The PDK used here is ASAP7 with modified .lib files: the timing, capacitance and power values were changed, while the .lef, .gds and wire RC files are unchanged. All results below are for the modified .lib, and differ from what the original PDK gives.

--- src/rtl/uart_io_controller_pkg.sv ---
// Shared constants for the UART I/O controller: register addresses, status-word
// bit positions and FSM state encodings.
package uart_io_controller_pkg;

  localparam int WIDTH = 32;

  localparam logic [15:0] UART_TX_ADDR   = 16'h00F0;
  localparam logic [15:0] UART_RX_ADDR   = 16'h00F1;
  localparam logic [15:0] UART_CTRL_ADDR = 16'h00F2;

  localparam int ST_RX_HEAD_LSB = 8;
  localparam int ST_TX_OVF      = 4;
  localparam int ST_RX_OVF      = 3;
  localparam int ST_TX_FULL     = 2;
  localparam int ST_TX_EMPTY    = 1;
  localparam int ST_RX_VALID    = 0;

  localparam logic [1:0] TX_IDLE = 2'd0;
  localparam logic [1:0] TX_HOLD = 2'd1;
  localparam logic [1:0] TX_WAIT = 2'd2;

  localparam logic [0:0] RX_IDLE = 1'b0;
  localparam logic [0:0] RX_ACK  = 1'b1;

  function automatic logic [WIDTH-1:0] build_status(input logic [7:0] rx_head,
                                                    input logic tx_ovf,
                                                    input logic rx_ovf,
                                                    input logic tx_full,
                                                    input logic tx_empty,
                                                    input logic rx_valid);
    logic [WIDTH-1:0] word;
    word = {WIDTH{1'b0}};
    word[ST_RX_HEAD_LSB +: 8] = rx_head;
    word[ST_TX_OVF]   = tx_ovf;
    word[ST_RX_OVF]   = rx_ovf;
    word[ST_TX_FULL]  = tx_full;
    word[ST_TX_EMPTY] = tx_empty;
    word[ST_RX_VALID] = rx_valid;
    return word;
  endfunction

endpackage

--- src/rtl/uart_io_controller_sync_fifo.sv ---
// Synchronous FIFO with combinational head, flush, and look-ahead of the
// post-edge count and head so the owner can register status without extra latency.
module sync_fifo #(
  parameter int WIDTH = 8,
  parameter int DEPTH = 16
) (
  input  logic                       clock,
  input  logic                       active_low_reset,
  input  logic                       push,
  input  logic                       pop,
  input  logic                       flush,
  input  logic [WIDTH-1:0]           din,
  output logic [WIDTH-1:0]           dout,
  output logic                       full,
  output logic                       empty,
  output logic [$clog2(DEPTH):0]     count,
  output logic [$clog2(DEPTH):0]     count_next,
  output logic [WIDTH-1:0]           head_next
);

  localparam int AW = $clog2(DEPTH);
  localparam int CW = AW + 1;
  localparam logic [CW-1:0] C_ONE  = CW'(1'b1);
  localparam logic [CW-1:0] C_ZERO = {CW{1'b0}};
  localparam logic [CW-1:0] C_FULL = CW'(DEPTH);
  localparam logic [AW-1:0] A_ONE  = AW'(1'b1);
  localparam logic [AW-1:0] A_ZERO = {AW{1'b0}};

  logic [WIDTH-1:0] mem_r [DEPTH];
  logic [AW-1:0]    wr_ptr_r, rd_ptr_r, head_idx_s;
  logic [CW-1:0]    count_r;
  logic             push_s, pop_s;

  // A pop frees a slot in the same cycle, so a push into a full FIFO can still land.
  assign pop_s  = pop && (count_r != C_ZERO);
  assign push_s = push && ((count_r != C_FULL) || pop_s);

  assign count = count_r;
  assign full  = (count_r == C_FULL);
  assign empty = (count_r == C_ZERO);
  assign dout  = empty ? {WIDTH{1'b0}} : mem_r[rd_ptr_r];
  assign head_idx_s = rd_ptr_r + (pop_s ? A_ONE : A_ZERO);

  // Occupancy after the coming edge.
  always_comb begin
    count_next = count_r;
    if (flush) begin
      count_next = C_ZERO;
    end else if (push_s && !pop_s) begin
      count_next = count_r + C_ONE;
    end else if (pop_s && !push_s) begin
      count_next = count_r - C_ONE;
    end else begin
      count_next = count_r;
    end
  end

  // Head byte after the coming edge; the new head is the incoming byte when it lands in the head slot.
  always_comb begin
    head_next = {WIDTH{1'b0}};
    if (count_next == C_ZERO) begin
      head_next = {WIDTH{1'b0}};
    end else if (push_s && (head_idx_s == wr_ptr_r)) begin
      head_next = din;
    end else begin
      head_next = mem_r[head_idx_s];
    end
  end

  // Pointer and count state; flush overrides any same-cycle push or pop.
  always_ff @(posedge clock or negedge active_low_reset) begin
    if (!active_low_reset) begin
      wr_ptr_r <= A_ZERO;
      rd_ptr_r <= A_ZERO;
      count_r  <= C_ZERO;
    end else if (flush) begin
      wr_ptr_r <= A_ZERO;
      rd_ptr_r <= A_ZERO;
      count_r  <= C_ZERO;
    end else begin
      if (push_s) wr_ptr_r <= wr_ptr_r + A_ONE;
      if (pop_s)  rd_ptr_r <= rd_ptr_r + A_ONE;
      count_r <= count_next;
    end
  end

  // Storage array.
  always_ff @(posedge clock) begin
    if (push_s && !flush) mem_r[wr_ptr_r] <= din;
  end

endmodule

--- src/rtl/uart_io_controller.sv ---
// Buffers j2 core I/O accesses to a buart: TX/RX FIFOs, handshake sequencers,
// and a registered status/data word returned on io_data_in.
module uart_io_controller
  import uart_io_controller_pkg::*;
#(
  parameter int          TX_DEPTH  = 16,
  parameter int          RX_DEPTH  = 16,
  parameter logic [15:0] TX_ADDR   = UART_TX_ADDR,
  parameter logic [15:0] RX_ADDR   = UART_RX_ADDR,
  parameter logic [15:0] CTRL_ADDR = UART_CTRL_ADDR
) (
  input  logic             clock,
  input  logic             active_low_reset,
  input  logic             io_write_enable,
  input  logic [15:0]      memory_address,
  input  logic [WIDTH-1:0] data,
  output logic [WIDTH-1:0] io_data_in,
  output logic             uart_wr,
  output logic [7:0]       uart_tx_data,
  input  logic             uart_busy,
  output logic             uart_rd,
  input  logic             uart_valid,
  input  logic [7:0]       uart_rx_data
);

  localparam int TX_CW = $clog2(TX_DEPTH) + 1;
  localparam int RX_CW = $clog2(RX_DEPTH) + 1;

  logic [1:0]       rst_sync_r;
  logic             rst_n_s;
  logic             wr_en_r;
  logic [15:0]      addr_r;
  logic [7:0]       byte_r;
  logic             tx_push_s, rx_pop_s, ctrl_s, clr_s, flush_s;
  logic             tx_issue_s, tx_drop_s, rx_take_s, rx_drop_s;
  logic             tx_ovf_r, rx_ovf_r, tx_ovf_next_s, rx_ovf_next_s;
  logic [1:0]       tx_state_r;
  logic [0:0]       rx_state_r;
  logic             uart_wr_r, uart_rd_r;
  logic [7:0]       uart_tx_data_r;
  logic [WIDTH-1:0] io_data_in_r;
  logic [7:0]       tx_head_s, tx_head_next_s, rx_dout_s, rx_head_next_s;
  logic             tx_full_s, tx_empty_s, rx_full_s, rx_empty_s;
  logic [TX_CW-1:0] tx_count_s, tx_count_next_s;
  logic [RX_CW-1:0] rx_count_s, rx_count_next_s;
  logic             unused_s;

  // Reset asserts asynchronously and releases on the second clock edge.
  always_ff @(posedge clock or negedge active_low_reset) begin
    if (!active_low_reset) rst_sync_r <= 2'b00;
    else                   rst_sync_r <= {rst_sync_r[0], 1'b1};
  end
  assign rst_n_s = rst_sync_r[1];

  // Core write strobe, address and low data byte are registered before decode.
  always_ff @(posedge clock or negedge rst_n_s) begin
    if (!rst_n_s) begin
      wr_en_r <= 1'b0;
      addr_r  <= 16'h0000;
      byte_r  <= 8'h00;
    end else begin
      wr_en_r <= io_write_enable;
      addr_r  <= memory_address;
      byte_r  <= data[7:0];
    end
  end

  assign tx_push_s  = wr_en_r && (addr_r == TX_ADDR);
  assign rx_pop_s   = wr_en_r && (addr_r == RX_ADDR);
  assign ctrl_s     = wr_en_r && (addr_r == CTRL_ADDR);
  assign clr_s      = ctrl_s && byte_r[0];
  assign flush_s    = ctrl_s && byte_r[1];
  assign tx_issue_s = (tx_state_r == TX_IDLE) && !tx_empty_s && !uart_busy;
  assign tx_drop_s  = tx_push_s && tx_full_s && !tx_issue_s;
  assign rx_take_s  = (rx_state_r == RX_IDLE) && uart_valid;
  assign rx_drop_s  = rx_take_s && rx_full_s && !rx_pop_s && !flush_s;

  // Sticky overflow flags: a set in the same cycle as a clear wins.
  always_comb begin
    tx_ovf_next_s = tx_ovf_r;
    rx_ovf_next_s = rx_ovf_r;
    if (tx_drop_s)  tx_ovf_next_s = 1'b1;
    else if (clr_s) tx_ovf_next_s = 1'b0;
    else            tx_ovf_next_s = tx_ovf_r;
    if (rx_drop_s)  rx_ovf_next_s = 1'b1;
    else if (clr_s) rx_ovf_next_s = 1'b0;
    else            rx_ovf_next_s = rx_ovf_r;
  end

  sync_fifo #(.WIDTH(8), .DEPTH(TX_DEPTH)) u_tx_fifo (
    .clock(clock), .active_low_reset(rst_n_s),
    .push(tx_push_s), .pop(tx_issue_s), .flush(flush_s), .din(byte_r),
    .dout(tx_head_s), .full(tx_full_s), .empty(tx_empty_s),
    .count(tx_count_s), .count_next(tx_count_next_s), .head_next(tx_head_next_s)
  );

  sync_fifo #(.WIDTH(8), .DEPTH(RX_DEPTH)) u_rx_fifo (
    .clock(clock), .active_low_reset(rst_n_s),
    .push(rx_take_s), .pop(rx_pop_s), .flush(flush_s), .din(uart_rx_data),
    .dout(rx_dout_s), .full(rx_full_s), .empty(rx_empty_s),
    .count(rx_count_s), .count_next(rx_count_next_s), .head_next(rx_head_next_s)
  );

  assign unused_s = ^{data[WIDTH-1:8], tx_count_s, tx_head_next_s, rx_dout_s, rx_empty_s, rx_count_s};

  // TX sequencer: issue a byte, give busy one cycle to rise, then wait for it to fall.
  always_ff @(posedge clock or negedge rst_n_s) begin
    if (!rst_n_s) begin
      tx_state_r     <= TX_IDLE;
      uart_wr_r      <= 1'b0;
      uart_tx_data_r <= 8'h00;
    end else begin
      uart_wr_r <= tx_issue_s;
      if (tx_issue_s) uart_tx_data_r <= tx_head_s;
      case (tx_state_r)
        TX_IDLE: if (tx_issue_s) tx_state_r <= TX_HOLD;
        TX_HOLD: tx_state_r <= TX_WAIT;
        TX_WAIT: if (!uart_busy) tx_state_r <= TX_IDLE;
        default: tx_state_r <= TX_IDLE;
      endcase
    end
  end

  // RX sequencer: acknowledge each byte, then skip a cycle while buart drops valid.
  always_ff @(posedge clock or negedge rst_n_s) begin
    if (!rst_n_s) begin
      rx_state_r <= RX_IDLE;
      uart_rd_r  <= 1'b0;
    end else begin
      uart_rd_r <= rx_take_s;
      case (rx_state_r)
        RX_IDLE: if (rx_take_s) rx_state_r <= RX_ACK;
        RX_ACK:  rx_state_r <= RX_IDLE;
        default: rx_state_r <= RX_IDLE;
      endcase
    end
  end

  // Flags and status word are built from post-edge FIFO state to save a cycle of latency.
  always_ff @(posedge clock or negedge rst_n_s) begin
    if (!rst_n_s) begin
      tx_ovf_r     <= 1'b0;
      rx_ovf_r     <= 1'b0;
      io_data_in_r <= build_status(8'h00, 1'b0, 1'b0, 1'b0, 1'b1, 1'b0);
    end else begin
      tx_ovf_r     <= tx_ovf_next_s;
      rx_ovf_r     <= rx_ovf_next_s;
      io_data_in_r <= build_status(rx_head_next_s, tx_ovf_next_s, rx_ovf_next_s,
                                   tx_count_next_s == TX_CW'(TX_DEPTH),
                                   tx_count_next_s == {TX_CW{1'b0}},
                                   rx_count_next_s != {RX_CW{1'b0}});
    end
  end

  assign io_data_in   = io_data_in_r;
  assign uart_wr      = uart_wr_r;
  assign uart_tx_data = uart_tx_data_r;
  assign uart_rd      = uart_rd_r;

endmodule
--- config.mk ---
export PLATFORM = asap7
export DESIGN_NAME = uart_io_controller
export DESIGN_NICKNAME = d
export VERILOG_FILES = /design/src/rtl/uart_io_controller_pkg.sv /design/src/rtl/uart_io_controller_sync_fifo.sv /design/src/rtl/uart_io_controller.sv
export SDC_FILE = /design/constraint.sdc
export NUM_CORES = 1
export LEC_CHECK = 0
export BC_NLDM_LIB_FILES = /design/modified/asap7sc7p5t_AO_RVT_FF_nldm_211120.lib /design/modified/asap7sc7p5t_INVBUF_RVT_FF_nldm_220122.lib /design/modified/asap7sc7p5t_OA_RVT_FF_nldm_211120.lib /design/modified/asap7sc7p5t_SIMPLE_RVT_FF_nldm_211120.lib /design/modified/asap7sc7p5t_SEQ_RVT_FF_nldm_220123.lib
export BUFFER_PORTS_ARGS = -buffer_cell BUFx2_ASAP7_75t_R
export CAP_MARGIN = 10
export CORE_MARGIN = 1
export CORE_UTILIZATION = 55
export CORNER = BC
export DETAILED_ROUTE_END_ITERATION = 10
export HOLD_SLACK_MARGIN = 10.0
export PLACE_DENSITY = 0.75
export SYNTH_ARGS = -nofsm -noshare
export SYNTH_HDL_FRONTEND = slang
export SYNTH_HIERARCHICAL = 1
export SYNTH_MINIMUM_KEEP_SIZE = 0
export SYNTH_SLANG_ARGS = --single-unit
--- constraint.sdc ---
# times in ps, capacitances in fF
create_clock -name clock -period 1880 [get_ports clock]
set_input_delay 188 -clock clock [delete_from_list [all_inputs] [get_ports clock]]
set_output_delay 188 -clock clock [all_outputs]
set_load 1 [all_outputs]
--- asap7_excerpts/config.mk ---
# From asap7/config.mk (excerpt)
# The design's config.mk overrides what is set with ?=.
export DONT_USE_CELLS          = *x1p*_ASAP7* *xp*_ASAP7*
export DONT_USE_CELLS          += SDF* ICG*
export MIN_ROUTING_LAYER       ?= M2
export MIN_CLK_ROUTING_LAYER   ?= M4
export MAX_ROUTING_LAYER       ?= M7
--- asap7_excerpts/tech.lef ---
# From asap7/lef/asap7_tech_1x_201209.lef (excerpt)
LAYER M2
  TYPE ROUTING ;
  DIRECTION HORIZONTAL ;
  WIDTH 0.018 ;
  PITCH 0.045 0.036 ;
END M2
LAYER M3
  TYPE ROUTING ;
  DIRECTION VERTICAL ;
  PITCH 0.036 ;
  WIDTH 0.018 ;
END M3
LAYER M4
  TYPE ROUTING ;
  DIRECTION HORIZONTAL ;
  PITCH 0.048 ;
  WIDTH 0.024 ;
END M4
LAYER M5
  TYPE ROUTING ;
  DIRECTION VERTICAL ;
  PITCH 0.048 ;
  WIDTH 0.024 ;
END M5
LAYER M6
  TYPE ROUTING ;
  DIRECTION HORIZONTAL ;
  PITCH 0.064 ;
  WIDTH 0.032 ;
END M6
LAYER M7
  TYPE ROUTING ;
  DIRECTION VERTICAL ;
  PITCH 0.064 ;
  WIDTH 0.032 ;
  TYPE ROUTING ;
  DIRECTION VERTICAL ;
END M7
# From asap7/lef/asap7sc7p5t_28_R_1x_220121a.lef (excerpt)
SITE asap7sc7p5t
  CLASS CORE ;
  SIZE 0.054 BY 0.270 ;
END asap7sc7p5t
--- asap7_excerpts/setRC.tcl ---
# From asap7/setRC.tcl (excerpt)
# Resistance in kohm and capacitance in fF, per um of wire. Final timing uses extracted values instead.
set_layer_rc -layer M2 -resistance 4.62311E-02 -capacitance 1.84542E-01
set_layer_rc -layer M3 -resistance 3.63251E-02 -capacitance 1.53955E-01
set_layer_rc -layer M4 -resistance 2.03083E-02 -capacitance 1.89434E-01
set_layer_rc -layer M5 -resistance 1.93005E-02 -capacitance 1.71593E-01
set_layer_rc -layer M6 -resistance 1.18619E-02 -capacitance 1.76146E-01
set_layer_rc -layer M7 -resistance 1.25311E-02 -capacitance 1.47030E-01
set_wire_rc -signal -resistance 3.23151E-02 -capacitance 1.73323E-01
set_wire_rc -clock -resistance 5.13971E-02 -capacitance 1.44549E-01
--- asap7_excerpts/modified/cells.lib ---
/* modified .lib: these are not the original PDK's values */
/* An excerpt, not the whole library; the values are the modified ones that the flow read. Cells:
   for some kinds of gate, the type with the most instances after synthesis of run 1. It also covers
   part of the worst setup path after layout of run 1. Delay tables are given for some arcs of that
   path, cut to the rows and columns near its slews and loads. Of an arc's conditions, only those
   that set its delay on the path are kept. Further tables are examples, with their first few index
   points only. All files have the units and conditions of the first. Everything else is left out.
   */
/* /design/modified/asap7sc7p5t_AO_RVT_FF_nldm_211120.lib (modified) */
library (asap7sc7p5t_AO_RVT_FF_nldm_211120) {
  delay_model : table_lookup;
  capacitive_load_unit (1,ff);
  leakage_power_unit : "1pW";
  time_unit : "1ps";
  voltage_unit : "1V";
  input_threshold_pct_fall : 50;
  input_threshold_pct_rise : 50;
  nom_voltage : 0.77;
  output_threshold_pct_fall : 50;
  output_threshold_pct_rise : 50;
  slew_lower_threshold_pct_fall : 10;
  slew_lower_threshold_pct_rise : 10;
  slew_upper_threshold_pct_fall : 90;
  slew_upper_threshold_pct_rise : 90;
  lu_table_template (delay_template_7x7_x1) {
    variable_1 : input_net_transition;
    variable_2 : total_output_net_capacitance;
  }
  power_lut_template (power_template_7x7_x1) {
    variable_1 : input_transition_time;
    variable_2 : total_output_net_capacitance;
  }
  cell (AO21x1_ASAP7_75t_R) {
    area : 0.08748;
    leakage_power () {
      value : 125.483;
    }
    pin (Y) {
      direction : output;
      function : "(A1 * A2) + (B)";
      internal_power () {
        related_pin : "B";
        when : "(!A1 * !A2)";
        rise_power (power_template_7x7_x1) {
          index_1 ("5, 10, 20");
          index_2 ("0.72, 1.44, 2.88");
          values ( \
            "0.100896, 0.105643, 0.109759", \
            "0.0960514, 0.0999572, 0.104218", \
            "0.0932148, 0.0967553, 0.101255" \
          );
        }
      }
    }
    pin (A1) {
      direction : input;
      capacitance : 0.651008;
      rise_capacitance : 0.651008;
      fall_capacitance : 0.642177;
    }
    pin (A2) {
      direction : input;
      capacitance : 0.665882;
      rise_capacitance : 0.665882;
      fall_capacitance : 0.665701;
    }
    pin (B) {
      direction : input;
      capacitance : 0.666186;
      rise_capacitance : 0.658159;
      fall_capacitance : 0.666186;
    }
  }
  cell (AOI21x1_ASAP7_75t_R) {
    area : 0.11664;
    pin (Y) {
      direction : output;
      function : "(!A1 * !B) + (!A2 * !B)";
      timing () {
        related_pin : "A2";
        timing_sense : negative_unate;
        timing_type : combinational;
        cell_rise (delay_template_7x7_x1) {
          index_1 ("10, 20, 40");
          index_2 ("0.72, 1.44");
          values ( \
            "11.6714, 14.1815", \
            "14.0774, 16.9776", \
            "17.5386, 21.052" \
          );
        }
      }
    }
    pin (A1) {
      direction : input;
      capacitance : 1.30178;
      rise_capacitance : 1.28444;
      fall_capacitance : 1.30178;
    }
    pin (A2) {
      direction : input;
      capacitance : 1.14426;
      rise_capacitance : 1.14328;
      fall_capacitance : 1.14426;
    }
    pin (B) {
      direction : input;
      capacitance : 1.3037;
      rise_capacitance : 1.3037;
      fall_capacitance : 1.30109;
    }
  }
}
/* /design/modified/asap7sc7p5t_INVBUF_RVT_FF_nldm_220122.lib (modified) */
library (asap7sc7p5t_INVBUF_RVT_FF_nldm_211120) {
  lu_table_template (delay_template_7x7_x1) {
    variable_1 : input_net_transition;
    variable_2 : total_output_net_capacitance;
  }
  cell (BUFx2_ASAP7_75t_R) {
    area : 0.0729;
    leakage_power () {
      value : 125.249;
    }
    pin (Y) {
      direction : output;
      function : "A";
      timing () {
        related_pin : "A";
        timing_sense : positive_unate;
        timing_type : combinational;
        cell_rise (delay_template_7x7_x1) {
          index_1 ("5, 10");
          index_2 ("1.44, 2.88");
          values ( \
            "17.8379, 21.0527", \
            "19.9812, 23.1878" \
          );
        }
      }
    }
    pin (A) {
      direction : input;
      capacitance : 0.623205;
      rise_capacitance : 0.623205;
      fall_capacitance : 0.622842;
    }
  }
  cell (INVx1_ASAP7_75t_R) {
    area : 0.04374;
    leakage_power () {
      value : 39.7918;
    }
    pin (Y) {
      direction : output;
      function : "!A";
    }
    pin (A) {
      direction : input;
      capacitance : 0.881994;
      rise_capacitance : 0.881945;
      fall_capacitance : 0.881994;
    }
  }
  cell (INVx2_ASAP7_75t_R) {
    area : 0.05832;
    pin (Y) {
      direction : output;
      function : "!A";
      timing () {
        related_pin : "A";
        timing_sense : negative_unate;
        timing_type : combinational;
        cell_fall (delay_template_7x7_x1) {
          index_1 ("80, 160, 320");
          index_2 ("11.52, 23.04, 46.08");
          values ( \
            "58.3376, 87.1763, 132.404", \
            "75.1154, 113.918, 172.399", \
            "96.3838, 148.643, 225.789" \
          );
        }
      }
    }
    pin (A) {
      direction : input;
      capacitance : 1.70338;
      rise_capacitance : 1.70214;
      fall_capacitance : 1.70338;
    }
  }
}
/* /design/modified/asap7sc7p5t_OA_RVT_FF_nldm_211120.lib (modified) */
library (asap7sc7p5t_OA_RVT_FF_nldm_211120) {
  lu_table_template (delay_template_7x7_x1) {
    variable_1 : input_net_transition;
    variable_2 : total_output_net_capacitance;
  }
  cell (OA211x2_ASAP7_75t_R) {
    area : 0.11664;
    pin (Y) {
      direction : output;
      function : "(A1 * B * C) + (A2 * B * C)";
      timing () {
        related_pin : "C";
        timing_sense : positive_unate;
        timing_type : combinational;
        when : "(A1 * A2 * B)";
        cell_fall (delay_template_7x7_x1) {
          index_1 ("80, 160");
          index_2 ("1.44, 2.88");
          values ( \
            "83.3011, 88.3732", \
            "111.836, 117.416" \
          );
        }
      }
    }
    pin (A1) {
      direction : input;
      capacitance : 0.508696;
      rise_capacitance : 0.504441;
      fall_capacitance : 0.508696;
    }
    pin (A2) {
      direction : input;
      capacitance : 0.536194;
      rise_capacitance : 0.535863;
      fall_capacitance : 0.536194;
    }
    pin (B) {
      direction : input;
      capacitance : 0.410796;
      rise_capacitance : 0.410796;
      fall_capacitance : 0.404474;
    }
    pin (C) {
      direction : input;
      capacitance : 0.420425;
      rise_capacitance : 0.420425;
      fall_capacitance : 0.412793;
    }
  }
  cell (OA21x2_ASAP7_75t_R) {
    area : 0.10206;
    leakage_power () {
      value : 185.877;
    }
    pin (Y) {
      direction : output;
      function : "(A1 * B) + (A2 * B)";
    }
    pin (A1) {
      direction : input;
      capacitance : 0.581256;
      rise_capacitance : 0.573513;
      fall_capacitance : 0.581256;
    }
    pin (A2) {
      direction : input;
      capacitance : 0.609581;
      rise_capacitance : 0.609581;
      fall_capacitance : 0.609516;
    }
    pin (B) {
      direction : input;
      capacitance : 0.598142;
      rise_capacitance : 0.598142;
      fall_capacitance : 0.591497;
    }
  }
}
/* /design/modified/asap7sc7p5t_SIMPLE_RVT_FF_nldm_211120.lib (modified) */
library (asap7sc7p5t_SIMPLE_RVT_FF_nldm_250407) {
  lu_table_template (delay_template_7x7) {
    variable_1 : input_net_transition;
    variable_2 : total_output_net_capacitance;
  }
  power_lut_template (power_template_7x7) {
    variable_1 : input_transition_time;
    variable_2 : total_output_net_capacitance;
  }
  cell (AND3x1_ASAP7_75t_R) {
    area : 0.08748;
    cell_leakage_power : 63.8375;
    leakage_power () {
      value : 63.8375;
    }
    pin (Y) {
      direction : output;
      function : "(A * B * C)";
    }
    pin (A) {
      direction : input;
      capacitance : 0.659855;
      rise_capacitance : 0.658946;
      fall_capacitance : 0.659855;
    }
    pin (B) {
      direction : input;
      capacitance : 0.618571;
      rise_capacitance : 0.618571;
      fall_capacitance : 0.607289;
    }
    pin (C) {
      direction : input;
      capacitance : 0.651871;
      rise_capacitance : 0.651871;
      fall_capacitance : 0.639813;
    }
  }
  cell (AND4x1_ASAP7_75t_R) {
    area : 0.10206;
    pin (Y) {
      direction : output;
      function : "(A * B * C * D)";
      timing () {
        related_pin : "A";
        timing_sense : positive_unate;
        timing_type : combinational;
        cell_rise (delay_template_7x7) {
          index_1 ("20, 40");
          index_2 ("1.44, 2.88, 5.76");
          values ( \
            "36.6852, 43.5731, 55.598", \
            "42.174, 49.2616, 61.4863" \
          );
        }
      }
    }
    pin (A) {
      direction : input;
      capacitance : 0.664166;
      rise_capacitance : 0.662952;
      fall_capacitance : 0.664166;
    }
    pin (B) {
      direction : input;
      capacitance : 0.619998;
      rise_capacitance : 0.619998;
      fall_capacitance : 0.609349;
    }
    pin (C) {
      direction : input;
      capacitance : 0.618232;
      rise_capacitance : 0.618232;
      fall_capacitance : 0.606638;
    }
    pin (D) {
      direction : input;
      capacitance : 0.636357;
      rise_capacitance : 0.636357;
      fall_capacitance : 0.624026;
    }
  }
  cell (NAND2x1_ASAP7_75t_R) {
    area : 0.08748;
    cell_leakage_power : 83.9762;
    leakage_power () {
      value : 83.9762;
    }
    pin (Y) {
      direction : output;
      function : "(!A) + (!B)";
      timing () {
        related_pin : "A";
        timing_sense : negative_unate;
        timing_type : combinational;
        cell_rise (delay_template_7x7) {
          index_1 ("5, 10, 20");
          index_2 ("0.72, 1.44, 2.88");
          values ( \
            "8.76308, 11.0256, 15.4237", \
            "10.6152, 12.8913, 17.3193", \
            "13.8926, 16.6007, 21.2033" \
          );
        }
      }
      internal_power () {
        related_pin : "B";
        rise_power (power_template_7x7) {
          index_1 ("5, 10");
          index_2 ("0.72, 1.44, 2.88");
          values ( \
            "0.147625, 0.161402, 0.174008", \
            "0.134643, 0.146596, 0.160499" \
          );
        }
      }
    }
    pin (A) {
      direction : input;
      capacitance : 1.42425;
      rise_capacitance : 1.42425;
      fall_capacitance : 1.37981;
    }
    pin (B) {
      direction : input;
      capacitance : 1.42633;
      rise_capacitance : 1.4242;
      fall_capacitance : 1.42633;
    }
  }
  cell (NOR2x1_ASAP7_75t_R) {
    area : 0.08748;
    cell_leakage_power : 60.5522;
    leakage_power () {
      value : 60.5522;
    }
    pin (Y) {
      direction : output;
      function : "(!A * !B)";
    }
    pin (A) {
      direction : input;
      capacitance : 1.47074;
      rise_capacitance : 1.42121;
      fall_capacitance : 1.47074;
    }
    pin (B) {
      direction : input;
      capacitance : 1.49066;
      rise_capacitance : 1.49066;
      fall_capacitance : 1.48801;
    }
  }
  cell (NOR3x1_ASAP7_75t_R) {
    area : 0.16038;
    pin (Y) {
      direction : output;
      function : "(!A * !B * !C)";
      timing () {
        related_pin : "C";
        timing_sense : negative_unate;
        timing_type : combinational;
        cell_rise (delay_template_7x7) {
          index_1 ("40, 80");
          index_2 ("5.76, 11.52, 23.04, 46.08");
          values ( \
            "36.0022, 55.2703, 93.2517, 169.09", \
            "41.8817, 62.9999, 101.69, 177.59" \
          );
        }
      }
    }
    pin (A) {
      direction : input;
      capacitance : 1.93756;
      rise_capacitance : 1.93756;
      fall_capacitance : 1.9312;
    }
    pin (B) {
      direction : input;
      capacitance : 1.88526;
      rise_capacitance : 1.81875;
      fall_capacitance : 1.88526;
    }
    pin (C) {
      direction : input;
      capacitance : 1.83222;
      rise_capacitance : 1.75847;
      fall_capacitance : 1.83222;
    }
  }
  cell (OR3x1_ASAP7_75t_R) {
    area : 0.08748;
    cell_leakage_power : 104.842;
    leakage_power () {
      value : 104.842;
    }
    pin (Y) {
      direction : output;
      function : "(A) + (B) + (C)";
    }
    pin (A) {
      direction : input;
      capacitance : 0.85634;
      rise_capacitance : 0.85634;
      fall_capacitance : 0.854732;
    }
    pin (B) {
      direction : input;
      capacitance : 0.803275;
      rise_capacitance : 0.787913;
      fall_capacitance : 0.803275;
    }
    pin (C) {
      direction : input;
      capacitance : 0.846611;
      rise_capacitance : 0.829444;
      fall_capacitance : 0.846611;
    }
  }
  cell (OR4x1_ASAP7_75t_R) {
    area : 0.10206;
    pin (Y) {
      direction : output;
      function : "(A) + (B) + (C) + (D)";
      timing () {
        related_pin : "B";
        timing_sense : positive_unate;
        timing_type : combinational;
        cell_fall (delay_template_7x7) {
          index_1 ("40, 80, 160");
          index_2 ("0.72, 1.44, 2.88, 5.76");
          values ( \
            "44.4803, 48.8012, 55.7241, 67.3753", \
            "53.2952, 57.7038, 64.7996, 76.6872", \
            "68.1635, 72.8123, 80.1666, 92.2246" \
          );
        }
      }
    }
    pin (A) {
      direction : input;
      capacitance : 0.860578;
      rise_capacitance : 0.860578;
      fall_capacitance : 0.858548;
    }
    pin (B) {
      direction : input;
      capacitance : 0.803875;
      rise_capacitance : 0.788809;
      fall_capacitance : 0.803875;
    }
    pin (C) {
      direction : input;
      capacitance : 0.802158;
      rise_capacitance : 0.785562;
      fall_capacitance : 0.802158;
    }
    pin (D) {
      direction : input;
      capacitance : 0.82588;
      rise_capacitance : 0.807838;
      fall_capacitance : 0.82588;
    }
  }
  cell (TIEHIx1_ASAP7_75t_R) {
    area : 0.04374;
    cell_leakage_power : 1.30592;
    leakage_power () {
      value : 1.30592;
    }
    pin (H) {
      direction : output;
      function : "1";
    }
  }
  cell (XNOR2x2_ASAP7_75t_R) {
    area : 0.16038;
    cell_leakage_power : 154.365;
    leakage_power () {
      value : 154.365;
    }
    pin (Y) {
      direction : output;
      function : "(A * B) + (!A * !B)";
      timing () {
        related_pin : "B";
        timing_sense : non_unate;
        timing_type : combinational;
        cell_rise (delay_template_7x7) {
          index_1 ("20, 40");
          index_2 ("2.88, 5.76, 11.52, 23.04");
          values ( \
            "41.8358, 48.2257, 60.378, 84.3128", \
            "47.4941, 53.8873, 66.0403, 89.9561" \
          );
        }
      }
    }
    pin (A) {
      direction : input;
      capacitance : 1.43938;
      rise_capacitance : 1.43085;
      fall_capacitance : 1.43938;
    }
    pin (B) {
      direction : input;
      capacitance : 1.34907;
      rise_capacitance : 1.34907;
      fall_capacitance : 1.22123;
    }
  }
}
/* /design/modified/asap7sc7p5t_SEQ_RVT_FF_nldm_220123.lib (modified) */
library (asap7sc7p5t_SEQ_RVT_FF_nldm_220123) {
  lu_table_template (delay_template_7x7) {
    variable_1 : input_net_transition;
    variable_2 : total_output_net_capacitance;
  }
  power_lut_template (passive_power_template_7x1) {
    variable_1 : input_transition_time;
  }
  cell (DFFASRHQNx1_ASAP7_75t_R) {
    area : 0.37908;
    pin (QN) {
      direction : output;
      function : "IQN";
      timing () {
        related_pin : "CLK";
        timing_sense : non_unate;
        timing_type : rising_edge;
        cell_rise (delay_template_7x7) {
          index_1 ("10, 20, 40");
          index_2 ("0.72, 1.44, 2.88");
          values ( \
            "52.6888, 57.5414, 65.5318", \
            "56.3985, 61.2516, 69.2413", \
            "61.797, 66.6312, 74.6231" \
          );
        }
      }
    }
    pin (CLK) {
      direction : input;
      capacitance : 0.488057;
      rise_capacitance : 0.488057;
      fall_capacitance : 0.487869;
    }
    pin (D) {
      direction : input;
      capacitance : 0.604726;
      rise_capacitance : 0.604726;
      fall_capacitance : 0.601896;
    }
    pin (RESETN) {
      direction : input;
      capacitance : 0.778822;
      rise_capacitance : 0.778822;
      fall_capacitance : 0.776294;
    }
    pin (SETN) {
      direction : input;
      capacitance : 1.12953;
      rise_capacitance : 1.12725;
      fall_capacitance : 1.12953;
    }
    ff (IQN,IQNN) {
      clear : "!SETN";
      clocked_on : "CLK";
      next_state : "!D";
      preset : "!RESETN";
    }
  }
  cell (DFFHQNx1_ASAP7_75t_R) {
    area : 0.2916;
    leakage_power () {
      value : 218.512;
    }
    pin (QN) {
      direction : output;
      function : "IQN";
    }
    pin (CLK) {
      direction : input;
      capacitance : 0.50635;
      rise_capacitance : 0.501926;
      fall_capacitance : 0.50635;
      internal_power () {
        when : "(!D * !QN)";
        fall_power (passive_power_template_7x1) {
          index_1 ("5, 10, 20");
          values ( \
            "0.649645, 0.644401, 0.639734" \
          );
        }
      }
    }
    pin (D) {
      direction : input;
      capacitance : 0.602709;
      rise_capacitance : 0.602709;
      fall_capacitance : 0.600678;
    }
    ff (IQN,IQNN) {
      clocked_on : "CLK";
      next_state : "!D";
    }
  }
}
The following results are with the modified .lib, not the original.
---- Word-level counts from Yosys, hierarchy flattened ----
Memories as Yosys holds them, arrays and structs flattened. A register that Yosys moved wholly into a read port is not among the register bits.
Cells that the tools add are included.
storage, ports and cells
  memories ................................ 2
  flip-flop bits (word level) ............. 73
  ROM bits ................................ 0
  RAM bits ................................ 256
  bits in latches ......................... 0
cells by class
  $add $sub $neg .......................... 9
  shift operators ......................... 0
  order comparisons ....................... 0
  div/mod/pow operators ................... 0
  bitwise gates (word level) .............. 1
  multiplexer cells ....................... 32
  equal/unequal tests ..................... 13
  $mul .................................... 0
  reductions and logical operators ........ 48
memories
  memory           depth  bits a word  rd ports  clocked after Yosys merged registers in  wr ports  RTL line                            RTL
  u_rx_fifo.mem_r  16     8            1         0                                        1         uart_io_controller_sync_fifo.sv:29  logic [WIDTH-1:0] mem_r [DEPTH];
  u_tx_fifo.mem_r  16     8            1         1                                        1         uart_io_controller_sync_fifo.sv:29
operators by type and width
  cell                                                                 number
  16-bit by 8-bit == test with 1-bit output (second input constant)    3
  5-bit two-way mux                                                    8
  4-bit two-way mux                                                    8
  1-bit logical AND                                                    24
  4-bit by 1-bit adder with 4-bit output (second input constant)       4
  8-bit two-way mux                                                    2
  5-bit == test (second input constant)                                3
  5-bit zero test                                                      3
  5-bit nonzero test                                                   3
  5-bit by 1-bit adder with 5-bit output (second input constant)       2
  1-bit zero test                                                      10
  1-bit two-way mux                                                    10
  5-bit inequality test (second input constant)                        2
  5-bit by 1-bit subtractor with 5-bit output (second input constant)  2
  2-bit nonzero test                                                   4
  2-bit case mux with 3 select lines                                   1
  4-bit adder                                                          1
  4-bit == test                                                        1
  2-bit two-way mux                                                    2
  2-bit inequality test (second input constant)                        2
  2-bit by 1-bit == test with 1-bit output (second input constant)     1
  2-bit == test (second input constant)                                1
  2-bit zero test                                                      1
  1-bit logical OR                                                     2
  3 further kinds                                                      3

---- Longest topological paths before layout ----
Gate-level depths: netlist of run 1.
  depth in word-level cells ............... 13
  depth in mapped cells ................... 15
  depth with buffers taken out ............ 12

---- By module ----
Netlist of run 1, hierarchy kept.
modules (own cells, without submodules)
  module                 area each (um^2)  sequential area each (um^2)  cells an instance  times used
  sync_fifo (u_rx_fifo)  136.133           42.253                       1144               1
  sync_fifo (u_tx_fifo)  130.549           42.253                       1103               1
  uart_io_controller     27.731            19.712                       164                1

---- Worst setup path before layout of run 1 ----
OpenSTA, ideal clock, no wires.
  path type ............................... reg-to-reg
  from .................................... register u_tx_fifo.count_r[0] (netlist: u_tx_fifo/count[0])
  to ...................................... register io_data_in_r[1] (netlist: io_data_in[1])
  setup time .............................. 21.2 ps
  cell stages (with the launch flop) ...... 16
  slack ................................... 1256.5 ps
  arrival time ............................ 602.3 ps
  cell sequence ........................... DFFASRHQNx1 -> AND4x2 -> NAND2x2 -> INVx8 -> BUFx6f -> OR4x1 -> INVx2 -> INVx1 -> BUFx2 -> BUFx2 -> OAI21x1 -> OA21x2 -> XNOR2x2 -> AND2x2 -> OR4x1 -> NOR2x1
on the way
  cells in the longest elaborated chain, start to end .. 13
  elaborated cells between the ends (all ways) .. 19
  classes of those cells .................. 2 x add/sub; 1 x eq/ne; 3 x mux; 13 x reduce/logical
RTL lines
  what                                RTL line                            RTL
  start: declaration                  uart_io_controller_sync_fifo.sv:31  logic [CW-1:0] count_r;
  start signal: assignment            uart_io_controller_sync_fifo.sv:83  count_r <= count_next;
  5-bit zero test (*)                 uart_io_controller_sync_fifo.sv:40  assign empty = (count_r == C_ZERO);
  named net tx_empty_s                uart_io_controller.sv:43            logic tx_full_s, tx_empty_s, rx_full_s, rx_empty_s;
  1-bit zero test (*)                 uart_io_controller.sv:73            assign tx_issue_s = (tx_state_r == TX_IDLE) && !tx_empty_s && !uart_busy;
  1-bit logical AND (*) (2 in a row)  uart_io_controller.sv:73
  named net tx_issue_s                uart_io_controller.sv:35            logic tx_issue_s, tx_drop_s, rx_take_s, rx_drop_s;
  1-bit logical AND (*)               uart_io_controller_sync_fifo.sv:35  assign pop_s = pop && (count_r != C_ZERO);
  1-bit logical OR                    uart_io_controller_sync_fifo.sv:36  assign push_s = push && ((count_r != C_FULL) || pop_s);
  1-bit logical AND                   uart_io_controller_sync_fifo.sv:36
  1-bit zero test                     uart_io_controller_sync_fifo.sv:51  end else if (pop_s && !push_s) begin
  1-bit logical AND                   uart_io_controller_sync_fifo.sv:51
  5-bit two-way mux                   uart_io_controller_sync_fifo.sv:51
  5-bit two-way mux (*)               uart_io_controller_sync_fifo.sv:49  end else if (push_s && !pop_s) begin
  5-bit two-way mux (*)               uart_io_controller_sync_fifo.sv:47  if (flush) begin
  named net tx_count_next_s[0]        uart_io_controller.sv:44            logic [TX_CW-1:0] tx_count_s, tx_count_next_s;
  5-bit zero test (*)                 -
  end signal: assignment              uart_io_controller.sv:144           io_data_in_r <= build_status(8'h00, 1'b0, 1'b0, 1'b0, 1'b1, 1'b0);
  end signal: assignment              uart_io_controller.sv:148           io_data_in_r <= build_status(rx_head_next_s, tx_ovf_next_s, rx_ovf_next_s,
  end: declaration                    uart_io_controller.sv:41            logic [WIDTH-1:0] io_data_in_r;
The timed path passes the listed nets; every way through them passes the cells marked *.
A chain may end at the register's enable or synchronous reset.

---- Worst setup path after layout of run 1 ----
  from .................................... register addr_r[14]
  to ...................................... register io_data_in_r[10] (netlist: io_data_in[10])
on the way
  cells in the longest elaborated chain, start to end .. 12
  elaborated cells between the ends (all ways) .. 23
  classes of those cells .................. 1 x add/sub; 3 x eq/ne; 6 x mux; 12 x reduce/logical; 1 x memory
RTL lines
  what                                                                            RTL line                            RTL
  start: declaration                                                              uart_io_controller.sv:32            logic [15:0] addr_r;
  start signal: assignment                                                        uart_io_controller.sv:63            addr_r <= memory_address;
  16-bit by 8-bit == test with 1-bit output (*)                                   uart_io_controller.sv:69            assign rx_pop_s = wr_en_r && (addr_r == RX_ADDR);
  1-bit logical AND (*)                                                           uart_io_controller.sv:69
  named net rx_pop_s                                                              uart_io_controller.sv:34            logic tx_push_s, rx_pop_s, ctrl_s, clr_s, flush_s;
  1-bit logical AND (*)                                                           uart_io_controller_sync_fifo.sv:35
  parallel branches: the longest is 8 deep, another holds memory read 16 x 8 bit  -
  8-bit two-way mux (*)                                                           uart_io_controller_sync_fifo.sv:61  if (count_next == C_ZERO) begin
  named net rx_head_next_s[2]                                                     uart_io_controller.sv:42            logic [7:0] tx_head_s, tx_head_next_s, rx_dout_s, rx_head_next_s;
Mark *: on every way through the listed nets, which the timed path passes.

---- Cells and area after synthesis of run 1, for the excerpt's cell types ----
cells by type
  library cell      number  total area (um^2)
  AO21x1            302     26.419
  DFFHQNx1          256     74.650
  INVx1             234     10.235
  NAND2x1           221     19.333
  BUFx2             202     14.726
  OA21x2            169     17.248
  OA211x2           166     19.362
  AND3x1            150     13.122
  NOR2x1            121     10.585
  OR3x1             108     9.448
  DFFASRHQNx1       78      29.568
  AOI21x1           37      4.316
  XNOR2x2           22      3.528
  OR4x1             22      2.245
  AND4x1            10      1.021
  TIEHIx1           3       0.131
  NOR3x1            2       0.321
  INVx2             2       0.117
  other types (34)  306     38.039
  total             2411    294.414

---- Slew, load and delay along the final worst setup path of run 1 ----
With extracted wires. A load is pins plus wire; the timer also models wire resistance, so a delay can differ from the table's value at that load.
launch
  path type ............................... reg-to-reg
  launch clock arrival .................... 108.1 ps
arcs
  library cell  timing arc  edge in and out  wire delay to the input (ps)  input transition (ps)  output load (fF)  arc delay (ps)  arrival at the output (ps)
  DFFASRHQNx1   CLK->QN     rise->rise       0.0                           17.1                   0.96              56.9            165.0
  AND4x1        A->Y        rise->rise       0.1                           20.3                   3.30              45.2            210.4
  INVx1         A->Y        rise->fall       0.3                           37.2                   0.80              15.6            226.3
  OR5x1         C->Y        fall->fall       0.1                           19.3                   4.38              65.1            291.5
  NOR3x1        C->Y        fall->rise       0.5                           45.9                   11.57             54.8            346.8
  INVx2         A->Y        rise->fall       3.6                           101.4                  22.42             88.9            439.3
  OR4x1         B->Y        fall->fall       7.3                           136.7                  2.64              74.4            521.0
  XNOR2x2       B->Y        fall->rise       0.2                           32.0                   8.50              56.5            577.7
  XNOR2x2       B->Y        rise->fall       0.8                           48.7                   0.75              46.9            625.4
  OR5x1         D->Y        fall->fall       0.0                           12.9                   14.98             103.0           728.4
  OA211x2       C->Y        fall->fall       2.2                           124.0                  2.42              102.4           833.0
  AOI21x1       A2->Y       fall->rise       0.9                           28.0                   1.24              17.7            851.6
end of the path
  arrival time ............................ 851.7 ps
  data required time ...................... 1966.6 ps
  slack ................................... 1114.8 ps

The following results are with the modified .lib, not the original.
==> run summary, run 1 <==
final setup fails: 0
ant diodes: 0
crit path capture type: flop
vias in the first global route: 14.8k
Psw: 240 µW
Antenna Nets Post-Route: 0
Placed Area: 245 µm²
worst vdd ir: 0.000896 V
Avg Cell Area, Syn: 0.128 µm²
CTS Buf Count: 37
first-pass GRT wire length: 7.57 mm
1st-pass router iterations: 6
Worst Setup Path Type: flop to flop
fin cells: 2,117
Flop pwr share: 51.6%
Design Area, Final: 255 µm²
Mapped Cells: 1,923
synthesis warning total: 34
core box area: 445 µm²
Tmin final: 765 ps
clk slew on worst S/H paths: 17 ps
min-delay src: rst_sync_r[0]$_DFF_PN0_
Critical Path Start Type: flop
Int Power: 480 µW
Final Hold Viols: 0
largest net degree at the start of global routing: 82
Crit path buffers/inverters: 2
Req. time, crit path: 1967 ps
CTS max path bufs: 3
Layout Nets: 1,997
grt total ovfl: 0
Leak Pwr: 223 nW
worst-margin pin slew: 271 ps
RSZ-0062 raised after global routing: no
DIE AREA: 536 µm²
setup TNS: 0 ps
initial core utilization: 55.3%
Hold-fix buffers, CTS: 0
GPL Wtd Cong: 0.608
routed vias: 16.5k
CP max stage cell: OR5x1
drt wl/cell: 2.30 µm
DP Wirelength: 3.17 mm
clock latency on the worst-skew pair: 109 ps
DR vias/cell: 7.79
H-tree Lvls: 2
clock power share: 23.0%
# IOs: 103
DRC Markers: 0
CP max stage delay: 103 ps
Rows: 78
clock net sink count: 334
CP startpoint: addr_r[14]$_DFF_PN0_
Comb power frac: 25.5%
critical path's top delay family: simple AND/OR/NAND/NOR gates
Post-CTS Resized: 0
RR Startpoint: addr_r[14]$_DFF_PN0_
final WL: 4.87 mm
total power: 720 µW
outcome: finished, final reports clean
initial drt markers: 345
Root Buffer: BUFx4
Post-Syn Area: 246 µm²
Tot GR Track Use: 10.8%
worst-path cell chain: AND4x1, INVx1, OR5x1, NOR3x1, INVx2, OR4x1, XNOR2x2, XNOR2x2, OR5x1, OA211x2, AOI21x1
critical path data arrival time: 852 ps
Post-CTS Setup Inserts: 0
area grow syn2layout: 3.55%
highest clock rate: 1310 MHz
Hold Path Class: flop to flop
slew margin rel.: 15.2%
I/O Buffers: 59
Slew Viols, Final: 0
CTS tree: done
Sw Ratio: 33.3%
max-cap violation count: 0
placed insts: 2,053
Die W: 23.1 µm
Final period util: 40.7%
share of cells above drive strength 1: 25.6%
crit-path max FO: 19
P per Cell Area: 2830 nW/µm²
FILL cells: 2,242
clk_skew: 7.36 ps
Die Y: 23.1 µm
-- path summary, 6_finish.rpt --
path | end | slack, ps | cells past startpoint
max | io_data_in[10]$_DFF_PN0_ | 1115 | 11
min | rst_sync_r[1]$_DFF_PN0_ | 46 | 1
max reg2reg | io_data_in[10]$_DFF_PN0_ | 1115 | 11
min reg2reg | rst_sync_r[1]$_DFF_PN0_ | 46 | 1
max in group asynchronous | io_data_in[1]$_DFF_PN1_ | 1657 | 2
min in group asynchronous | rst_sync_r[1]$_DFF_PN0_ | 64 | 1
-- per-stage QoR --
stage	utilization, %	hold WS [ps]	setup WS (ps)
floorplan	-	46.9	1275
global placement	55.2	48.5	1135
detailed placement	55.2	48.5	1132
CTS	57.2	46.0	1124
global route	57.2	46.9	1100
finish	57.2	45.7	1115
-- cell type report --
class                   instances  area (µm²)  share of cell area (%)
clock buffers                  62        9.08                    3.57
well taps                     156        4.55                    1.79
inverters                     200        8.94                    3.51
repair buffers                 71        5.41                    2.12
multi-input cells            1194         118                    46.3
clock inverters                 2       0.117                  0.0458
tie cells                      98        4.29                    1.68
flip-flops and latches        334         104                    40.9
-- power by group through the flow --
stage	combinational [mW]	sequential, mW	clock, mW
2_1_floorplan	0.177	0.366	0
3_3_place_gp	0.179	0.378	0
3_5_place_dp	0.182	0.379	0
4_1_cts	0.183	0.371	0.166
5_1_grt	0.192	0.374	0.175
6_report	0.183	0.371	0.165
-- placed cells by master, fill, tap and decap left out, drive strengths merged, types with 19 or more instances in the layout --
cell	count
AND2	71
AND3	126
AO21	256
AOI21	21
BUF	133
DFFASRHQN	78
DFFHQN	256
INV	202
NAND2	165
NOR2	118
OA21	134
OA211	83
OA22	23
OR3	61
TIEHI	79
TIELO	19
XNOR2	21
-- state kept, by name (all words and copies together), names as in the netlist --
name	count
u_rx_fifo/wr_ptr_r	4
io_data_in	13
u_tx_fifo/wr_ptr_r	4
u_rx_fifo/count	5
u_tx_fifo/mem_r	128
uart_wr	1
rx_state_r	1
u_tx_fifo/rd_ptr_r	4
uart_tx_data	8
u_rx_fifo/mem_r	128
u_rx_fifo/rd_ptr_r	4
rst_sync_r	2
u_tx_fifo/count	5
addr_r	16
tx_state_r	2
wr_en_r	1
byte_r	8
-- worst register-to-register path: cells and delay by family (launching register included) --
family          cells  stage delay [ps]
simple gates        5              351
buf+inv             2              108
xor+xnor            2              104
compound gates      2              123
flops               1               57
-- per-layer routing --
layer	global-route usage, %	routed length, µm
M6	0	0
M3	22.7	2430
M7	0	0
M2	25.3	1880
M4	2.29	417
M5	2.36	138
No activity file was read; power rests on OpenSTA's default activity.
==> run 2, diff against run 1 <==
--- a/config.mk
+++ b/config.mk
@@ -13,7 +13,7 @@
 export CORNER = BC
 export DETAILED_ROUTE_END_ITERATION = 10
 export HOLD_SLACK_MARGIN = 10.0
-export PLACE_DENSITY = 0.75
+export PLACE_DENSITY = 0.77
 export SYNTH_ARGS = -nofsm -noshare
 export SYNTH_HDL_FRONTEND = slang
 export SYNTH_HIERARCHICAL = 1
==> constraint.sdc (replaced) <==
# times in ps, capacitances in fF
create_clock -name clock -period 700 [get_ports clock]
set_input_delay 70 -clock clock [delete_from_list [all_inputs] [get_ports clock]]
set_output_delay 70 -clock clock [all_outputs]
set_load 1 [all_outputs]
The following results are with the modified .lib, not the original.
==> run 2 against run 1 <==
Effect of this change: the run now ends with max-slew violations unresolved; final cell count up 6.0%; total power grew to 2.7 times the previous value; via count up 4.6%; global-route usage rose by 0.94 points; setup slack got worse by 1100 ps; clock skew rose by 2.5 ps; clock power increased to 2.7 times the previous value; largest cell class unchanged.
==> run summary, run 2 (same netlist as run 1, synthesis figures left out) <==
initial drt markers: 371 (was 345)
max-cap violation count: 0 (unchanged)
outcome: finished, violations left (was finished, final reports clean)
ant diodes: 0 (unchanged)
DP Wirelength: 3.27 mm (was 3.17 mm)
critical path's top delay family: simple AND/OR/NAND/NOR gates (unchanged)
Tmin final: 675 ps (was 765 ps)
CTS max path bufs: 3 (unchanged)
DR vias/cell: 7.68 (was 7.79)
failing checks: max-slew violations
Regs by FF count: u_rx_fifo/mem_r: 128 flops, u_tx_fifo/mem_r: 128 flops, addr_r: 16 flops (unchanged)
CP max stage delay: 94 ps (was 103 ps)
P per Cell Area: 7390 nW/µm² (was 2830 nW/µm²)
slew margin rel.: -12.0% (was 15.2%)
Die W: 23.1 µm (unchanged)
drt wl/cell: 2.35 µm (was 2.30 µm)
setup TNS: 0 ps (unchanged)
Antenna Nets Post-Route: 0 (unchanged)
RR Startpoint: u_tx_fifo/count[2]$_DFF_PN0_ (was addr_r[14]$_DFF_PN0_)
Crit path buffers/inverters: 3 (was 2)
routed vias: 17.2k (was 16.5k)
# IOs: 103 (unchanged)
FILL cells: 2,258 (was 2,242)
Die Y: 23.1 µm (unchanged)
clock net sink count: 334 (unchanged)
critical path data arrival time: 766 ps (was 852 ps)
DRC Markers: 0 (unchanged)
RSZ-0062 raised after global routing: no (unchanged)
clock latency on the worst-skew pair: 110 ps (was 109 ps)
grt total ovfl: 0 (unchanged)
reg2reg setup slack: 25 ps (was 1115 ps)
share of cells above drive strength 1: 30.2% (was 25.6%)
first-pass GRT wire length: 8.20 mm (was 7.57 mm)
min-delay src: uart_valid (was rst_sync_r[0]$_DFF_PN0_)
r2r worst-path depth: 12 (was 11)
final setup fails: 0 (unchanged)
Worst Setup Path Type: flop to flop (unchanged)
I/O Buffers: 59 (unchanged)
initial core utilization: 55.3% (unchanged)
total power: 1.95 mW (was 720 µW)
Layout Nets: 2,124 (was 1,997)
Root Buffer: BUFx4 (unchanged)
worst-path cell chain: AND4x2, NAND2x2, INVx8, OR4x1, INVx2, INVx1, OR5x1, OAI21x1, AOI21x1, OA21x2, OR4x1, NOR2x1 (was AND4x1, INVx1, OR5x1, NOR3x1, INVx2, OR4x1, XNOR2x2, XNOR2x2, OR5x1, OA211x2, AOI21x1)
Worst Hold Path EP: io_data_in[3]$_DFF_PN0_ (was rst_sync_r[1]$_DFF_PN0_)
core box area: 445 µm² (unchanged)
clk slew on worst S/H paths: 19 ps (was 17 ps)
clk_skew: 9.83 ps (was 7.36 ps)
Min Hold Slack: 23.9 ps (was 45.7 ps)
Leak Pwr: 233 nW (was 223 nW)
setup ws final: 24.6 ps (was 1115 ps)
GPL Wtd Cong: 0.583 (was 0.608)
highest clock rate: 1480 MHz (was 1310 MHz)
crit path capture type: flop (unchanged)
worst-margin pin slew: 359 ps (was 271 ps)
final WL: 5.28 mm (was 4.87 mm)
Worst R2R End: io_data_in[1]$_DFF_PN1_ (was io_data_in[10]$_DFF_PN0_)
H-tree Lvls: 2 (unchanged)
area grow syn2layout: 7.43% (was 3.55%)
largest net degree at the start of global routing: 99 (was 82)
DIE AREA: 536 µm² (unchanged)
Placed Area: 246 µm² (was 245 µm²)
Tot GR Track Use: 11.8% (was 10.8%)
worst vdd ir: 0.00259 V (was 0.000896 V)
CTS tree: done (unchanged)
Hold Path Class: input pin to flop (was flop to flop)
Rows: 78 (unchanged)
Slew Viols, Final: 41 (was 0)
CP startpoint: u_tx_fifo/count[2]$_DFF_PN0_ (was addr_r[14]$_DFF_PN0_)
commonest non-fill, non-tap cells in the layout: AO21x1, DFFHQNx1, INVx1 (unchanged)
CP most frequent cell: OR4x1
CTS Buf Count: 37 (unchanged)
CP max stage cell: INVx1 (was OR5x1)
Design Area, Final: 264 µm² (was 255 µm²)
Post-CTS Setup Inserts: 0 (unchanged)
Final period util: 96.5% (was 40.7%)
Req. time, crit path: 791 ps (was 1967 ps)
vias in the first global route: 15.9k (was 14.8k)
Hold Path Stages: 4 (was 1)
Critical Path Start Type: flop (unchanged)
Final Hold Viols: 0 (unchanged)
pre-CTS WS: 27.0 ps (was 1132 ps)
crit-path max FO: 14 (was 19)
1st-pass router iterations: 7 (was 6)
## run 2: how the worst max path moves through the flow
stage,to,slack [ps],depth (start not counted)
after floorplan,io_data_in[13]$_DFF_PN0_,95,13
after global placement,u_tx_fifo/mem_r[4][5]$_DFFE_PP_,36,11
after detailed placement,u_tx_fifo/mem_r[4][5]$_DFFE_PP_,27,11
after CTS,u_tx_fifo/mem_r[4][3]$_DFFE_PP_,19,11
after global routing,io_data_in[2]$_DFF_PN0_,6,12
final,io_data_in[1]$_DFF_PN1_,25,12
## run 2: metal layers
metal	GRT usage (%)	vias to the layer above	wire length (µm)
M1	-	6621	-
M2	26.7	9394	1950
M3	24.7	1077	2650
M4	2.23	152	476
M5	3.59	0	208
M6	0	0	0
M7	0	-	0
## run 2: cell type report
cell class | instances | area, µm² | share of cell area, %
clock buffers | 61 | 8.97 | 3.40
clock inverters | 4 | 0.219 | 0.0828
inverters | 200 | 8.94 | 3.38
multi-input cells | 1194 | 118 | 44.7
flip-flops and latches | 334 | 104 | 39.5
well taps | 156 | 4.55 | 1.72
tie cells | 98 | 4.29 | 1.62
repair buffers | 198 | 14.9 | 5.63
## run 2: report_power, final
part,internal [mW],switching (mW),leakage (nW),total [mW]
clock network,0.192,0.257,11.0,0.448
logic,0.258,0.246,155,0.504
registers,0.843,0.155,66.4,0.998
## run 2: timing repair
item | CTS | global route
gates resized for setup | 0 | 2
setup endpoints to repair | 0 | 13
hold buffers | 116 | 1
endpoints found under the hold margin | 51 | 1
## run 2: stage by stage
stage                     std cells  utilization, %
after floorplan                2017               -
final                          2245            59.4
after detailed placement       2063            55.4
after global routing           2245            59.4
after global placement         2063            55.4
after CTS                      2244            59.4
## run 2: worst min-delay path, delay by kind of cell
| family | cells | cell delay, ps |
|---|---|---|
| simple gates | 1 | 18 |
| buf+inv | 2 | 34 |
| compound gates | 1 | 29 |
==> run 3, diff against run 2 <==
--- a/config.mk
+++ b/config.mk
@@ -13,7 +13,7 @@
 export CORNER = BC
 export DETAILED_ROUTE_END_ITERATION = 10
 export HOLD_SLACK_MARGIN = 10.0
-export PLACE_DENSITY = 0.77
+export PLACE_DENSITY_LB_ADDON = 0.2
 export SYNTH_ARGS = -nofsm -noshare
 export SYNTH_HDL_FRONTEND = slang
 export SYNTH_HIERARCHICAL = 1
The following results are with the modified .lib, not the original.
==> run 3 against run 2 <==
Effect of this change: the run now ends clean; critical path depth up 1; global-route usage shrank 0.40 points; flip-flop and latch count did not move; combinational power about the same; wire length is 3.2% lower; setup slack improved by 33 ps; maximum frequency rose by 5.2%; sequential share of layout area is 0.15 points lower; non-clock buffer count is 1 higher; critical endpoint is now io_data_in[8]$_DFF_PN0_.
==> run summary, run 3 (same netlist as run 1, synthesis figures left out) <==
worst-margin pin slew: 282 ps (was 359 ps)
routed vias: 17.2k (about the same)
setup TNS: 0 ps (unchanged)
Worst Setup Path Type: flop to flop (unchanged)
critical path data arrival time: 739 ps (was 766 ps)
DRC Markers: 0 (unchanged)
clock net sink count: 334 (unchanged)
CTS tree: done (unchanged)
crit path capture type: flop (unchanged)
Flop pwr share: 50.7% (was 51.2%)
Tot GR Track Use: 11.4% (was 11.8%)
Worst R2R End: io_data_in[8]$_DFF_PN0_ (was io_data_in[1]$_DFF_PN1_)
Req. time, crit path: 797 ps (was 791 ps)
share of cells above drive strength 1: 30.4% (was 30.2%)
max-cap violation count: 0 (unchanged)
highest clock rate: 1560 MHz (was 1480 MHz)
Hold Path Class: input pin to flop (unchanged)
fin cells: 2,250 (was 2,245)
Tmin final: 642 ps (was 675 ps)
GPL Wtd Cong: 0.581 (was 0.583)
Slew Viols, Final: 0 (was 41)
Regs by FF count: u_rx_fifo/mem_r: 128 flops, u_tx_fifo/mem_r: 128 flops, addr_r: 16 flops (unchanged)
outcome: finished, final reports clean (was finished, violations left)
DR vias/cell: 7.66 (was 7.68)
initial drt markers: 450 (was 371)
DIE AREA: 536 µm² (unchanged)
vias in the first global route: 15.4k (was 15.9k)
Antenna Nets Post-Route: 0 (unchanged)
clk_skew: 8.47 ps (was 9.83 ps)
crit-path max FO: 25 (was 14)
commonest non-fill, non-tap cells in the layout: AO21x1, DFFHQNx1, INVx1 (unchanged)
clock power share: 23.8% (was 23.0%)
Die Y: 23.1 µm (unchanged)
r2r worst-path depth: 13 (was 12)
DP Wirelength: 3.27 mm (about the same)
Root Buffer: BUFx4 (unchanged)
CTS max path bufs: 3 (unchanged)
Critical Path Start Type: flop (unchanged)
CTS Buf Count: 38 (was 37)
Sw Ratio: 33.3% (was 33.7%)
Leak Pwr: 235 nW (was 233 nW)
area grow syn2layout: 7.82% (was 7.43%)
placed insts: 2,066 (was 2,063)
reg2reg setup slack: 58 ps (was 25 ps)
Final Hold Viols: 0 (unchanged)
Psw: 657 µW (about the same)
Rows: 78 (unchanged)
largest net degree at the start of global routing: 104 (was 99)
core box area: 445 µm² (unchanged)
ant diodes: 0 (unchanged)
initial core utilization: 55.3% (unchanged)
Hold Path Stages: 3 (was 4)
Int Power: 1.31 mW (was 1.29 mW)
Comb power frac: 25.5% (was 25.8%)
Final period util: 91.7% (was 96.5%)
1st-pass router iterations: 4 (was 7)
slew margin rel.: 12.0% (was -12.0%)
# IOs: 103 (unchanged)
Worst Hold Path EP: u_rx_fifo/mem_r[13][2]$_DFFE_PP_ (was io_data_in[3]$_DFF_PN0_)
grt total ovfl: 0 (unchanged)
Post-CTS Setup Inserts: 0 (unchanged)
P per Cell Area: 7440 nW/µm² (was 7390 nW/µm²)
clk slew on worst S/H paths: 18 ps (was 19 ps)
final WL: 5.11 mm (was 5.28 mm)
Die W: 23.1 µm (unchanged)
clock latency on the worst-skew pair: 110 ps (about the same)
final setup fails: 0 (unchanged)
worst vdd ir: 0.00247 V (was 0.00259 V)
RSZ-0062 raised after global routing: no (unchanged)
RR Startpoint: addr_r[12]$_DFF_PN0_ (was u_tx_fifo/count[2]$_DFF_PN0_)
H-tree Lvls: 2 (unchanged)
Layout Nets: 2,126 (was 2,124)
first-pass GRT wire length: 7.92 mm (was 8.20 mm)
I/O Buffers: 59 (unchanged)
min-delay src: uart_rx_data[2] (was uart_valid)
drt wl/cell: 2.27 µm (was 2.35 µm)
-- run 3: cell count changes in the layout (fill, tap and decap cells not counted) --
cell / delta
INVx1: -2
AND3x2: -1
INVx2: +1
BUFx8: +3
BUFx6f: -2
BUFx12: +2
BUFx3: +2
INVx3: -1
BUFx4f: +1
AND3x1: +1
BUFx4: +1
-- run 3: critical path, cell delays in order, from the launching register on --
cell and delay (ps):
DFFASRHQNx1 57, AND4x1 47, INVx1 16, OR5x1 65, NOR3x1 29, INVx2 43
BUFx3 48, OR3x1 41, BUFx3 40, NAND2x2 61, OA211x2 54, AOI211x1 15
OR4x1 44, OA211x2 47
-- run 3: worst max-delay path by stage --
stage	startpoint	endpoint
finish	addr_r[12]$_DFF_PN0_	io_data_in[8]$_DFF_PN0_
global route	addr_r[12]$_DFF_PN0_	io_data_in[8]$_DFF_PN0_
CTS	addr_r[15]$_DFF_PN0_	io_data_in[8]$_DFF_PN0_
detailed placement	addr_r[14]$_DFF_PN0_	io_data_in[8]$_DFF_PN0_
global placement	addr_r[8]$_DFF_PN0_	io_data_in[8]$_DFF_PN0_
floorplan	addr_r[8]$_DFF_PN0_	io_data_in[13]$_DFF_PN0_
-- run 3: per-stage QoR --
step / hold WS [ps] / util (%) / worst slack [ps] / total power, mW / cell area (µm²)
5_1_grt: 10.5 / 59.6 / 35.6 / 2.03 / 265
4_1_cts: 11.2 / 59.6 / 30.1 / 1.97 / 265
3_3_place_gp: 47.9 / 55.4 / 46.1 / 1.50 / 247
6_report: 16.3 / 59.6 / 58.1 / 1.97 / 265
3_5_place_dp: 48.6 / 55.4 / 42.2 / 1.51 / 247
2_1_floorplan: 46.8 / - / 95.3 / 1.46 / 250
-- run 3: timing repair --
item	4_1_cts	5_1_grt
endpoints found under the hold margin	42	2
resized for setup	0	1
hold buffers	114	1
endpoints found under the setup margin	0	1
-- run 3: layout make-up --
class	instances	area, µm²
clock buffers	67	9.94
clock inverters	2	0.117
fillers	2298	180
inverters	200	8.94
multi-input cells	1194	118
flip-flops and latches	334	104
well taps	156	4.55
tie cells	98	4.29
repair buffers	199	15.0
-- run 3: power groups by stage --
stage                     combinational, mW  sequential, mW  clock [mW]
after floorplan                       0.476           0.983           0
after global placement                0.480            1.02           0
after detailed placement              0.487            1.02           0
after CTS                             0.499           0.999       0.474
after global routing                  0.526            1.01       0.499
final                                 0.502           0.999       0.470
-- run 3: layer usage --
layer | track usage (%) | wire length [µm]
M3 | 24.4 | 2630
M4 | 2.29 | 405
M5 | 2.33 | 142
M2 | 26.1 | 1940
M7 | 0 | 0
M6 | 0 | 0
